==> src/rtl/span_param_loader_if.sv <==
// Parameter-stream, span_cme register-bus and result-stream bundle for span_param_loader.
// The loader connects through the slave modport; its environment uses the master modport.
interface span_param_loader_if #(
  parameter int DATA_W = 16,
  parameter int OFF_W  = 6
);
  logic [DATA_W-1:0] s_data;
  logic              s_valid;
  logic              s_last;
  logic              s_ready;
  logic [DATA_W-1:0] writeData;
  logic [OFF_W-1:0]  offset;
  logic              write;
  logic              chipselect;
  logic              read;
  logic [DATA_W-1:0] readData;
  logic [DATA_W-1:0] r_data;
  logic              r_valid;
  logic              r_ready;
  logic              busy;
  logic              err;

  modport slave (
    input  s_data, s_valid, s_last, readData, r_ready,
    output s_ready, writeData, offset, write, chipselect, read, r_data, r_valid, busy, err
  );

  modport master (
    output s_data, s_valid, s_last, readData, r_ready,
    input  s_ready, writeData, offset, write, chipselect, read, r_data, r_valid, busy, err
  );
endinterface

==> src/rtl/span_param_loader.sv <==
// Buffers one SPAN parameter record, replays it onto the span_cme register bus,
// waits out the compute interval and streams the result registers back out.
module span_param_loader #(
  parameter int NUM_REGS     = 34,
  parameter int DATA_W       = 16,
  parameter int OFF_W        = 6,
  parameter int COMPUTE_WAIT = 200,
  parameter int RESULT_BASE  = 34,
  parameter int NUM_RESULTS  = 2
) (
  input  logic                clk,
  input  logic                reset,
  span_param_loader_if.slave  bus
);

  localparam int MAX_CNT = (NUM_REGS > COMPUTE_WAIT) ? NUM_REGS : COMPUTE_WAIT;
  localparam int CNT_W   = $clog2(MAX_CNT);
  localparam int IDX_W   = $clog2(NUM_REGS);
  localparam int J_W     = (NUM_RESULTS > 1) ? $clog2(NUM_RESULTS) : 1;

  localparam logic [CNT_W-1:0] LAST_REG  = CNT_W'(NUM_REGS - 1);
  localparam logic [CNT_W-1:0] LAST_WAIT = CNT_W'(COMPUTE_WAIT - 1);
  localparam logic [J_W-1:0]   LAST_J    = J_W'(NUM_RESULTS - 1);

  if (RESULT_BASE + NUM_RESULTS - 1 >= (1 << OFF_W)) begin : g_offset_range
    $error("span_param_loader: result offsets do not fit in OFF_W bits");
  end

  typedef enum logic [2:0] {
    S_FILL, S_DRAIN, S_WRITE, S_WAIT, S_RD_REQ, S_RD_CAP, S_OUT
  } state_e;

  state_e            state_q, state_d;
  logic [CNT_W-1:0]  cnt_q, cnt_d;
  logic [J_W-1:0]    j_q, j_d;
  logic [DATA_W-1:0] regs_q [NUM_REGS];

  logic              s_ready_q, s_ready_d;
  logic              busy_q, busy_d;
  logic              err_q, err_d;
  logic              write_q, write_d;
  logic              read_q, read_d;
  logic              cs_q, cs_d;
  logic [OFF_W-1:0]  offset_q, offset_d;
  logic [DATA_W-1:0] wdata_q, wdata_d;
  logic              r_valid_q, r_valid_d;
  logic [DATA_W-1:0] r_data_q;

  logic hs_in, hs_out;

  assign hs_in  = bus.s_valid && s_ready_q;
  assign hs_out = r_valid_q && bus.r_ready;

  // NOTE: every variable gets a default before the case so no path can infer a latch.
  always_comb begin
    state_d = state_q;
    cnt_d   = cnt_q;
    j_d     = j_q;
    err_d   = 1'b0;

    case (state_q)
      S_FILL: if (hs_in) begin
        if (bus.s_last) begin
          cnt_d = '0;
          if (cnt_q == LAST_REG) state_d = S_WRITE;
          else                   err_d   = 1'b1;
        end else if (cnt_q == LAST_REG) begin
          err_d   = 1'b1;
          cnt_d   = '0;
          state_d = S_DRAIN;
        end else begin
          cnt_d = cnt_q + CNT_W'(1);
        end
      end
      S_DRAIN: if (hs_in && bus.s_last) begin
        cnt_d   = '0;
        state_d = S_FILL;
      end
      S_WRITE: begin
        if (cnt_q == LAST_REG) begin
          cnt_d   = '0;
          state_d = S_WAIT;
        end else begin
          cnt_d = cnt_q + CNT_W'(1);
        end
      end
      S_WAIT: begin
        if (cnt_q == LAST_WAIT) begin
          cnt_d   = '0;
          state_d = S_RD_REQ;
        end else begin
          cnt_d = cnt_q + CNT_W'(1);
        end
      end
      S_RD_REQ: state_d = S_RD_CAP;
      S_RD_CAP: state_d = S_OUT;
      S_OUT: if (hs_out) begin
        if (j_q == LAST_J) begin
          j_d     = '0;
          state_d = S_FILL;
        end else begin
          j_d     = j_q + J_W'(1);
          state_d = S_RD_REQ;
        end
      end
      default: begin
        cnt_d   = '0;
        j_d     = '0;
        state_d = S_FILL;
      end
    endcase

    // Outputs are decoded from the next state so the registered bus lines up with it.
    s_ready_d = (state_d == S_FILL) || (state_d == S_DRAIN);
    busy_d    = (state_d != S_FILL);
    r_valid_d = (state_d == S_OUT);
    write_d   = 1'b0;
    read_d    = 1'b0;
    cs_d      = 1'b0;
    offset_d  = '0;
    wdata_d   = '0;
    if (state_d == S_WRITE) begin
      write_d  = 1'b1;
      cs_d     = 1'b1;
      offset_d = OFF_W'(cnt_d);
      wdata_d  = regs_q[cnt_d[IDX_W-1:0]];
    end else if (state_d == S_RD_REQ) begin
      read_d   = 1'b1;
      cs_d     = 1'b1;
      offset_d = OFF_W'(RESULT_BASE) + OFF_W'(j_d);
    end
  end

  // NOTE: sequential state uses non-blocking assignments so all registers update together.
  always_ff @(posedge clk) begin
    if (reset) begin
      state_q   <= S_FILL;
      cnt_q     <= '0;
      j_q       <= '0;
      s_ready_q <= 1'b0;
      busy_q    <= 1'b0;
      err_q     <= 1'b0;
      write_q   <= 1'b0;
      read_q    <= 1'b0;
      cs_q      <= 1'b0;
      offset_q  <= '0;
      wdata_q   <= '0;
      r_valid_q <= 1'b0;
      r_data_q  <= '0;
    end else begin
      state_q   <= state_d;
      cnt_q     <= cnt_d;
      j_q       <= j_d;
      s_ready_q <= s_ready_d;
      busy_q    <= busy_d;
      err_q     <= err_d;
      write_q   <= write_d;
      read_q    <= read_d;
      cs_q      <= cs_d;
      offset_q  <= offset_d;
      wdata_q   <= wdata_d;
      r_valid_q <= r_valid_d;
      if (state_q == S_RD_CAP) r_data_q <= bus.readData;
    end
  end

  // NOTE: the record buffer is storage only, so it has no reset; reset just blocks writes.
  always_ff @(posedge clk) begin
    if (!reset && state_q == S_FILL && hs_in) regs_q[cnt_q[IDX_W-1:0]] <= bus.s_data;
  end

  assign bus.s_ready    = s_ready_q;
  assign bus.busy       = busy_q;
  assign bus.err        = err_q;
  assign bus.write      = write_q;
  assign bus.read       = read_q;
  assign bus.chipselect = cs_q;
  assign bus.offset     = offset_q;
  assign bus.writeData  = wdata_q;
  assign bus.r_valid    = r_valid_q;
  assign bus.r_data     = r_data_q;

endmodule

==> src/flat_wrapper.sv <==
// flat-port wrapper written by rule: the top's interface ports become plain ports
module span_param_loader_flat 
#(
  parameter int NUM_REGS     = 34,
  parameter int DATA_W       = 16,
  parameter int OFF_W        = 6,
  parameter int COMPUTE_WAIT = 200,
  parameter int RESULT_BASE  = 34,
  parameter int NUM_RESULTS  = 2
)
  (clk, reset, bus_s_data, bus_s_valid, bus_s_last, bus_readData, bus_r_ready, bus_s_ready, bus_writeData, bus_offset, bus_write, bus_chipselect, bus_read, bus_r_data, bus_r_valid, bus_busy, bus_err);
  span_param_loader_if #(.DATA_W(DATA_W), .OFF_W(OFF_W)) bus_i ();
  input  logic clk;
  input  logic reset;
  input wire logic [$bits(bus_i.s_data)-1:0] bus_s_data;
  input wire logic [$bits(bus_i.s_valid)-1:0] bus_s_valid;
  input wire logic [$bits(bus_i.s_last)-1:0] bus_s_last;
  input wire logic [$bits(bus_i.readData)-1:0] bus_readData;
  input wire logic [$bits(bus_i.r_ready)-1:0] bus_r_ready;
  output wire logic [$bits(bus_i.s_ready)-1:0] bus_s_ready;
  output wire logic [$bits(bus_i.writeData)-1:0] bus_writeData;
  output wire logic [$bits(bus_i.offset)-1:0] bus_offset;
  output wire logic [$bits(bus_i.write)-1:0] bus_write;
  output wire logic [$bits(bus_i.chipselect)-1:0] bus_chipselect;
  output wire logic [$bits(bus_i.read)-1:0] bus_read;
  output wire logic [$bits(bus_i.r_data)-1:0] bus_r_data;
  output wire logic [$bits(bus_i.r_valid)-1:0] bus_r_valid;
  output wire logic [$bits(bus_i.busy)-1:0] bus_busy;
  output wire logic [$bits(bus_i.err)-1:0] bus_err;
  assign bus_i.s_data = bus_s_data;
  assign bus_i.s_valid = bus_s_valid;
  assign bus_i.s_last = bus_s_last;
  assign bus_i.readData = bus_readData;
  assign bus_i.r_ready = bus_r_ready;
  assign bus_s_ready = bus_i.s_ready;
  assign bus_writeData = bus_i.writeData;
  assign bus_offset = bus_i.offset;
  assign bus_write = bus_i.write;
  assign bus_chipselect = bus_i.chipselect;
  assign bus_read = bus_i.read;
  assign bus_r_data = bus_i.r_data;
  assign bus_r_valid = bus_i.r_valid;
  assign bus_busy = bus_i.busy;
  assign bus_err = bus_i.err;
  span_param_loader #(.NUM_REGS(NUM_REGS), .DATA_W(DATA_W), .OFF_W(OFF_W), .COMPUTE_WAIT(COMPUTE_WAIT), .RESULT_BASE(RESULT_BASE), .NUM_RESULTS(NUM_RESULTS)) u_core (.clk(clk), .reset(reset), .bus(bus_i));
endmodule
==> config.mk <==
export PLATFORM = asap7
export DESIGN_NAME = span_param_loader_flat
export DESIGN_NICKNAME = d
export VERILOG_FILES = /design/src/rtl/span_param_loader_if.sv /design/src/rtl/span_param_loader.sv /design/src/flat_wrapper.sv
export SDC_FILE = /design/constraint.sdc
export NUM_CORES = 1
export LEC_CHECK = 0
export BUFFER_PORTS_ARGS = -buffer_cell BUFx2_ASAP7_75t_R
export CAP_MARGIN = 25
export CORE_MARGIN = 1.5
export CORE_UTILIZATION = 25
export CORNER = TC
export DETAILED_ROUTE_END_ITERATION = 6
export MAX_ROUTING_LAYER = M5
export PLACE_DENSITY = 0.41
export SYNTH_ARGS = -nofsm -noshare
export SYNTH_HDL_FRONTEND = slang
export SYNTH_SLANG_ARGS = --single-unit
==> constraint.sdc <==
# times in ps, capacitances in fF
create_clock -name clk -period 1025 [get_ports clk]
set_clock_uncertainty 5 [all_clocks]
set_input_delay 51.25 -clock clk [delete_from_list [all_inputs] [get_ports clk]]
set_output_delay 51.25 -clock clk [all_outputs]
set_load 0.5 [all_outputs]
==> results.env, run 1 <==
RUN_STATUS='complete, no violations'
YS.FLOP_TYPE='DFFHQNx1_ASAP7_75t_R'
MAX_CLOCK_FREQ_MHz=1315
DESIGN_POWER_TOTAL_mW=1.406
SYNTH.YOSYS.SEQ_AREA_SHARE_PCT=43.76
SYNTH_COMPOUND_AREA_SHARE_PCT=26.38
NUM_IO_PINS=82
REPORT.FINAL.SLEW_VIOL_COUNT=0
DRC=0
PLACE_AREA_SQ_UM=399.5
FIN_HOLD_WS_PS=12.45
CTS-ROOT-BUF='BUFx8_ASAP7_75t_R'
CLOCK_TREE_FROM_TRITONCTS='built'
SETUP-TNS-FINAL_PS=0
SYNTH_MOST_COMMON_CELL='AO21x1_ASAP7_75t_R'
ROUTE.ANTENNA.REMAINING_NETS=0
CRIT-REG2REG-CAPTURE='u_core.bus.writeData[15]$_SDFF_PP0_'
CRITPATHCAPTURETYPE='register'
HPWL_UM=6817
CTSHTREEMAXLEVEL=2
YOSYS_REGISTER_BITS=601
PLACE_WORST_SETUP_SLACK_PS=303.1
WORST-SLEW-PIN-TRANSITION_PS=278.5
FINAL_UTIL_PCT=26.36
COREAREA_SQ_UM=1586
SYNTH_LARGEST_TYPE_AREA_FRACTION_PCT=43.76
FINAL_NET_COUNT=3006
FINISH.CELL_COUNT_WITHOUT_FILLERS=3363
CTS.SINKS=601
TIMING.RR.START='u_core.cnt_q[2]$_SDFF_PP0_'
NET_COUNT_OF_THE_MAPPED_NETLIST=3092
GP_ROUTABILITY_CONGESTION=0.6121
SYNTHDISTINCTLIBCELLS=37
DRT_FIRST_ITER_VIOLATIONS=660
MIN_PERIOD_OVER_PERIOD_PCT=74.18
RSZ0062_AT_GRT='false'
SYNTH.AREA.TOP_CELLS='DFFHQNx1_ASAP7_75t_R 44%, AO21x1_ASAP7_75t_R 13%, NOR2x1_ASAP7_75t_R 9.7%'
FINALSETUPVIOLCOUNT=0
AVGVIACOUNTPERCELL=8.116
MIN_DELAY_PATH_DEPTH=4
DIE_H_UM=43.02
LAYOUT_AREA_OVERHEAD_PCT=4.387
DR.PASS1.ITERS=4
IO_BUFFER_COUNT=81
NUMBER_OF_MAXIMUM_CAPACITANCE_VIOLATIONS=0
YOSYSWARNINGCOUNT=1
POWERDENSITY_nW_PER_UM2=3364
DIODES=0
POSTLAYOUTSETUPSLACKWORST_PS=264.6
SYNTH_COMB_AREA_LEADER='compound AO/OA/AOI/OAI gates'
START_UTIL_PCT=25.25
YOSYSTOPAREACELL='DFFHQNx1_ASAP7_75t_R'
CRITICAL_PATH.MAX_FANOUT=83
SYNTH_SIMPLE_GATE_AREA_SHARE_PCT=23.49
VIAS=27290
ROWS=147
POSTSYNTH.ASYNCRESETSHARE_PCT=0
WORSTREGTOREGCELLS=11
NETLIST_INSTANCES=3055
WL_PER_CELL_UM=3.500
GRT_REMAINING_OVERFLOW=0
R2R_SETUP_SLACK_PS=265
DRIVE_ABOVE_1_SHARE_PCT=25.04
MAPPEDNETLISTAREA_SQ_UM=400.5
DIE_AREA_SQ_UM=1851
FIRST_GLOBAL_VIAS=23810
DIEWIDTH_UM=43.02
SYN_AREA_PER_CELL_SQ_UM=0.1311
SLEW_HEADROOM_PCT=12.96
SYNTH-ADDER-AREA-SHARE_PCT=0
CTS_MADE_BUFFERS=37
PIN_COUNT_OF_THE_BIGGEST_NET_ENTERING_GLOBAL_ROUTING=122
CLK_TRANSITION_REPORTED_PATHS_PS=18
WORSTSETUPSTARTPOINTTYPE='register'
CLOCK_PATH_BUFFERS=3
FINAL_HOLD_VIOL_COUNT=0
DP.CELLS=3260
WORST_EP_ARRIVAL_TIME_PS=833
STDCELL_AREA_SQ_UM=418.1
SYNTH_COMMON_CELLS='613 x AO21x1_ASAP7_75t_R, 601 x DFFHQNx1_ASAP7_75t_R, 446 x NOR2x1_ASAP7_75t_R, 272 x BUFx2_ASAP7_75t_R, 242 x AND2x2_ASAP7_75t_R'
WORST-SETUP-PATH-TYPE='register to register'
INSERTION_DELAY_PS=101
REQUIRED_PS=1098
MINIMUM_CLOCK_PERIOD_PS=760.4
WIRELENGTH_UM=11770
VDD.IR_DROP.WORST_V=0.001334
WORSTHOLDSTART='bus_readData[14]'
HOLD_PATH_CLASS='input pin to register'
SYNTH_XOR_AREA_SHARE_PCT=0.04005
LEAKAGEPOWER_nW=423.3
GRT_FIRST_PASS_WIRELENGTH_UM=16420
WORST_HOLD_PATH.ENDPOINT='u_core.bus.r_data[14]$_SDFFE_PP0P_'
TRACK_USAGE_PCT=9.566
-- layout by cell type (no fill, tap or decap), types with 2 or more instances in the layout --
master,count
AOI211x1_ASAP7_75t_R,38
OR2x2_ASAP7_75t_R,3
OA211x2_ASAP7_75t_R,111
OR3x1_ASAP7_75t_R,55
DFFHQNx1_ASAP7_75t_R,601
AND2x2_ASAP7_75t_R,242
AO21x1_ASAP7_75t_R,612
BUFx4f_ASAP7_75t_R,8
OR4x1_ASAP7_75t_R,18
AOI21x1_ASAP7_75t_R,7
BUFx6f_ASAP7_75t_R,3
OA21x2_ASAP7_75t_R,150
BUFx16f_ASAP7_75t_R,34
AOI22x1_ASAP7_75t_R,11
BUFx8_ASAP7_75t_R,5
AO32x1_ASAP7_75t_R,2
OR5x1_ASAP7_75t_R,3
INVx3_ASAP7_75t_R,2
AO221x1_ASAP7_75t_R,88
NAND2x1_ASAP7_75t_R,148
INVx1_ASAP7_75t_R,65
AND4x1_ASAP7_75t_R,16
NOR2x1_ASAP7_75t_R,446
BUFx3_ASAP7_75t_R,43
OAI21x1_ASAP7_75t_R,5
NAND2x2_ASAP7_75t_R,2
BUFx10_ASAP7_75t_R,13
BUFx2_ASAP7_75t_R,123
AND3x1_ASAP7_75t_R,126
-- layout make-up --
class,count,area [sq um]
fill,6960,1168
multi-input combinational,2095,199.9
sequential,601,175.3
clock buffer,62,15.48
timing repair buffer,168,13.49
tap,368,10.73
inverter,66,2.901
clock inverter,3,0.2916
-- critical path, stage by stage, from the launching register on --
cell and delay, ps:
DFFHQNx1_ASAP7_75t_R 125, OR3x1_ASAP7_75t_R 57, OR5x1_ASAP7_75t_R 65, NAND3x2_ASAP7_75t_R 38, AO22x2_ASAP7_75t_R 35, BUFx3_ASAP7_75t_R 64
BUFx6f_ASAP7_75t_R 51, AND2x2_ASAP7_75t_R 97, AO211x2_ASAP7_75t_R 49, OAI21x1_ASAP7_75t_R 11, AO221x1_ASAP7_75t_R 31, AOI211x1_ASAP7_75t_R 16
-- kinds of logic (layout without fill, tap and decap cells) --
group           count (synthesis)  in the layout
simple gates                 1063           1063
buf+inv                       359            299
flops                         601            601
xor+xnor                        1              1
compound gates               1031           1031
-- state kept, by name (all words and copies together) (netlist names) --
name and count:
u_core.bus.read 1, u_core.bus.busy 1, u_core.bus.err 1, u_core.bus.s_ready 1, u_core.j_q 1, u_core.state_q 3, u_core.bus.r_data 16, u_core.bus.writeData 16
u_core.bus.r_valid 1, u_core.bus.write 1, u_core.regs_q 544, u_core.cnt_q 8, u_core.bus.offset 6, u_core.bus.chipselect 1
-- power by group --
| group | switching, mW | internal [mW] |
|---|---|---|
| sequential | 0.00921 | 0.716 |
| clock | 0.261 | 0.314 |
| combinational | 0.0606 | 0.0449 |
| total | 0.331 | 1.08 |
-- per-layer routing --
layer	GRT usage (%)	routed length, um
M3	15.00	5664
M7	-	0
M4	1.090	553
M5	1.254	236
M6	-	0
M2	18.23	5315
-- what timing repair did --
action	in CTS	in global routing
gates resized for setup	0	0
setup endpoints to repair	0	0
hold buffers	38	0
endpoints found under the hold margin	26	0
setup buffers	0	0
-- worst max path at each step --
stage / depth (start not counted) / slack (ps) / start / end
floorplan: 12 / 600 / u_core.cnt_q[2]$_SDFF_PP0_ / u_core.bus.writeData[10]$_SDFF_PP0_
global placement: 11 / 313 / u_core.cnt_q[2]$_SDFF_PP0_ / u_core.bus.writeData[15]$_SDFF_PP0_
detailed placement: 11 / 303 / u_core.cnt_q[2]$_SDFF_PP0_ / u_core.bus.writeData[15]$_SDFF_PP0_
CTS: 11 / 298 / u_core.cnt_q[2]$_SDFF_PP0_ / u_core.bus.writeData[15]$_SDFF_PP0_
global route: 11 / 251 / u_core.cnt_q[2]$_SDFF_PP0_ / u_core.bus.writeData[15]$_SDFF_PP0_
finish: 11 / 265 / u_core.cnt_q[2]$_SDFF_PP0_ / u_core.bus.writeData[15]$_SDFF_PP0_
Note: power is estimated with default switching activity, not from simulation.
==> run 2: changes to the inputs <==
--- a/config.mk
+++ b/config.mk
@@ -5,6 +5,7 @@
 export SDC_FILE = /design/constraint.sdc
 export NUM_CORES = 1
 export LEC_CHECK = 0
+export ABC_AREA = 1
 export BUFFER_PORTS_ARGS = -buffer_cell BUFx2_ASAP7_75t_R
 export CAP_MARGIN = 25
 export CORE_MARGIN = 1.5
==> constraint.sdc (replaced) <==
# times in ps, capacitances in fF
create_clock -name clk -period 760 [get_ports clk]
set_clock_uncertainty 5 [all_clocks]
set_input_delay 38 -clock clk [delete_from_list [all_inputs] [get_ports clk]]
set_output_delay 38 -clock clk [all_outputs]
set_load 0.5 [all_outputs]
==> run 2 against run 1 <==
Combinational power increased by 100%. Die area increased by 11%. Global-route usage decreased by 0.26 points. Wire length increased by 6.2%. Sequential power increased by 33%. Core utilization about the same. Synthesized area increased by 11%. Register-to-register slack got worse by 66 ps. Worst setup slack got worse by 66 ps. Clock power increased by 38%.
==> results.env, run 2 <==
FINAL_UTIL_PCT=26.35
YOSYS_REGISTER_BITS=601
SYNTH_MOST_COMMON_CELL='NAND2x1_ASAP7_75t_R'
RUN_STATUS='complete, no violations'
POST-CTS-SETUP-BUFFERS=0
DIEWIDTH_UM=45.25
DIE_AREA_SQ_UM=2047
LAYOUT_AREA_OVERHEAD_PCT=5.049
CTS.SINKS=601
VIAS=29890
WORST_EP_ARRIVAL_TIME_PS=644
SETUP-TNS-FINAL_PS=0
DRC=0
SLEW_HEADROOM_PCT=2.346
WORSTSETUPSTARTPOINTTYPE='register'
WORST_PATH_LARGEST_CELL_DELAY_PS=90
MINIMUM_CLOCK_PERIOD_PS=561.3
ROUTE.ANTENNA.REMAINING_NETS=0
TRACK_USAGE_PCT=9.306
WL_PER_CELL_UM=3.215
NETLIST_INSTANCES=3503
YOSYSWARNINGCOUNT=1
NET_COUNT_OF_THE_MAPPED_NETLIST=3540
SLOWEST_STAGE='DFFHQNx1_ASAP7_75t_R'
GRT_FIRST_PASS_WIRELENGTH_UM=17790
CLK_TRANSITION_REPORTED_PATHS_PS=18
DIE_H_UM=45.25
STDCELL_AREA_SQ_UM=468.7
SYNTH_COMB_AREA_LEADER='compound AO/OA/AOI/OAI gates'
FINAL_NET_COUNT=3506
SYNTH_LARGEST_TYPE_AREA_FRACTION_PCT=39.28
SYNTH_COMPOUND_AREA_SHARE_PCT=28.90
CTSHTREEMAXLEVEL=2
MIN_PERIOD_OVER_PERIOD_PCT=73.86
RSZ0062_AT_GRT='false'
HOLD_PATH_CLASS='input pin to register'
VDD.IR_DROP.WORST_V=0.001761
DESIGN_POWER_TOTAL_mW=1.975
CLOCK_PATH_BUFFERS=3
FINAL_COMMON_CELL='NAND2x1_ASAP7_75t_R'
MIN_DELAY_PATH_DEPTH=2
GP_ROUTABILITY_CONGESTION=0.5851
SYNTH_SIMPLE_GATE_AREA_SHARE_PCT=24.49
LEAKAGEPOWER_nW=470.3
GRT_REMAINING_OVERFLOW=0
WORSTREGTOREGCELLS=12
ROWS=156
MAX_CLOCK_FREQ_MHz=1781
FINAL_HOLD_VIOL_COUNT=0
MAPPEDNETLISTAREA_SQ_UM=446.2
SERIES_OF_CELL_INSTANCES_ALONG_THE_CRITICAL_PATH='NAND3x2 > NOR2x1 > AO21x2 > NAND2x2 > BUFx10 > NOR2x1 > NOR2x1 > AOI21x1 > AOI21x1 > NAND2x1 > NAND2x1 > AOI21x1'
YS.FLOP_TYPE='DFFHQNx1_ASAP7_75t_R'
NUM_IO_PINS=82
DR.PASS1.ITERS=4
CRITICAL_PATH.MAX_FANOUT=39
WORST-SETUP-PATH-TYPE='register to register'
FIRST_GLOBAL_VIAS=26490
YOSYSTOPAREACELL='DFFHQNx1_ASAP7_75t_R'
REQUIRED_PS=842
CTS-ROOT-BUF='BUFx8_ASAP7_75t_R'
SYNTH_COMMON_CELLS='655 x NAND2x1_ASAP7_75t_R, 601 x DFFHQNx1_ASAP7_75t_R, 519 x OA21x2_ASAP7_75t_R, 431 x NOR2x1_ASAP7_75t_R, 406 x AOI21x1_ASAP7_75t_R'
MOST-COMMON-LAYOUT-CELLS='655 x NAND2x1_ASAP7_75t_R, 601 x DFFHQNx1_ASAP7_75t_R, 519 x OA21x2_ASAP7_75t_R'
MAX_FFS_PER_REGISTER=544
START_UTIL_PCT=25.08
WIRELENGTH_UM=12500
CLOCK_TREE_FROM_TRITONCTS='built'
POSTLAYOUTSETUPSLACKWORST_PS=198.7
HPWL_UM=7398
PLACE_WORST_SETUP_SLACK_PS=225.6
SYN_AREA_PER_CELL_SQ_UM=0.1274
SYNTHDISTINCTLIBCELLS=31
CRITPATHCAPTURETYPE='register'
POSTSYNTH.ASYNCRESETSHARE_PCT=0
FINALSETUPVIOLCOUNT=0
WORST-SLEW-PIN-TRANSITION_PS=312.5
AVGVIACOUNTPERCELL=7.686
PLACE_AREA_SQ_UM=446.5
DRT_FIRST_ITER_VIOLATIONS=429
POWERDENSITY_nW_PER_UM2=4214
NUMBER_OF_MAXIMUM_CAPACITANCE_VIOLATIONS=0
PIN_COUNT_OF_THE_BIGGEST_NET_ENTERING_GLOBAL_ROUTING=89
DIODES=0
INSERTION_DELAY_PS=101
COREAREA_SQ_UM=1779
CTS_MADE_BUFFERS=39
SYNTH_XOR_AREA_SHARE_PCT=0.07189
NUMBER_OF_GATES_GIVEN_A_NEW_DRIVE_STRENGTH_AFTER_CTS=0
IO_BUFFER_COUNT=81
SYNTH-ADDER-AREA-SHARE_PCT=0
DRIVE_ABOVE_1_SHARE_PCT=24.44
SYNTH.YOSYS.SEQ_AREA_SHARE_PCT=39.28
REPORT.FINAL.SLEW_VIOL_COUNT=0
SYNTH.AREA.TOP_CELLS='DFFHQNx1_ASAP7_75t_R 39%, NAND2x1_ASAP7_75t_R 13%, OA21x2_ASAP7_75t_R 12%'
[run 2: layout make-up]
| cell class | count | area, sq um |
|---|---|---|
| clock buffers | 59 | 15.41 |
| inverters | 165 | 7.450 |
| fillers | 7889 | 1310 |
| well taps | 391 | 11.40 |
| clock inverters | 11 | 0.9185 |
| repair buffers | 235 | 19.71 |
| multi-input cells | 2427 | 238.5 |
| flip-flops and latches | 601 | 175.3 |
[run 2: per-layer routing]
metal / wire (um) / vias to the layer above / part of all wire, % / track usage [%]
M2: 6217 / 17610 / 50 / 19.41
M5: 156 / 0 / 1.2 / 0.8299
M1: - / 11340 / - / -
M3: 5605 / 846 / 45 / 13.42
M4: 522 / 99 / 4.2 / 1.186
M7: 0 / - / 0 / -
M6: 0 / 0 / 0 / -
[run 2: worst max-delay path, delay by kind of cell, from the launching register on]
kind | cells | cell delay, ps
compound gates | 4 | 120
buf+inv | 1 | 55
flops | 1 | 90
simple gates | 7 | 231
[run 2: cells by family (layout without fill, tap and decap cells)]
kind of cell | count (synthesis) | in the layout
AOI/OAI and AO/OA | 1214 | 1214
and+or+nand+nor | 1211 | 1211
DFF | 601 | 601
buffers and inverters | 475 | 470
xor gates and xnor gates | 2 | 2
[run 2: worst paths after layout]
| check | endpoint | slack (ps) | startpoint |
|---|---|---|---|
| max | u_core.bus.writeData[5]$_SDFF_PP0_ | 199 | u_core.state_q[1]$_SDFF_PP0_ |
| min | u_core.regs_q[20][12]$_DFFE_PP_ | 8 | bus_s_data[12] |
| max reg2reg | u_core.bus.writeData[5]$_SDFF_PP0_ | 199 | u_core.state_q[1]$_SDFF_PP0_ |
| min reg2reg | u_core.regs_q[11][13]$_DFFE_PP_ | 61 | u_core.regs_q[11][13]$_DFFE_PP_ |
[run 2: stage by stage]
step,hold WS (ps),std cells
global route,2.481,3889
detailed placement,60.08,3738
finish,7.528,3889
floorplan,43.84,3503
global placement,59.80,3738
CTS,0.2375,3889
[run 2: repair_timing]
action | 4_1_cts | 5_1_grt
setup endpoints to repair | 0 | 0
endpoints found under the hold margin | 86 | 0
hold buffers | 81 | 0
[run 2: power by group]
group	total, mW	internal, mW	switching [mW]
sequential	0.969	0.957	0.0111
combinational	0.212	0.0830	0.129
clock	0.794	0.428	0.367
total	1.98	1.47	0.507
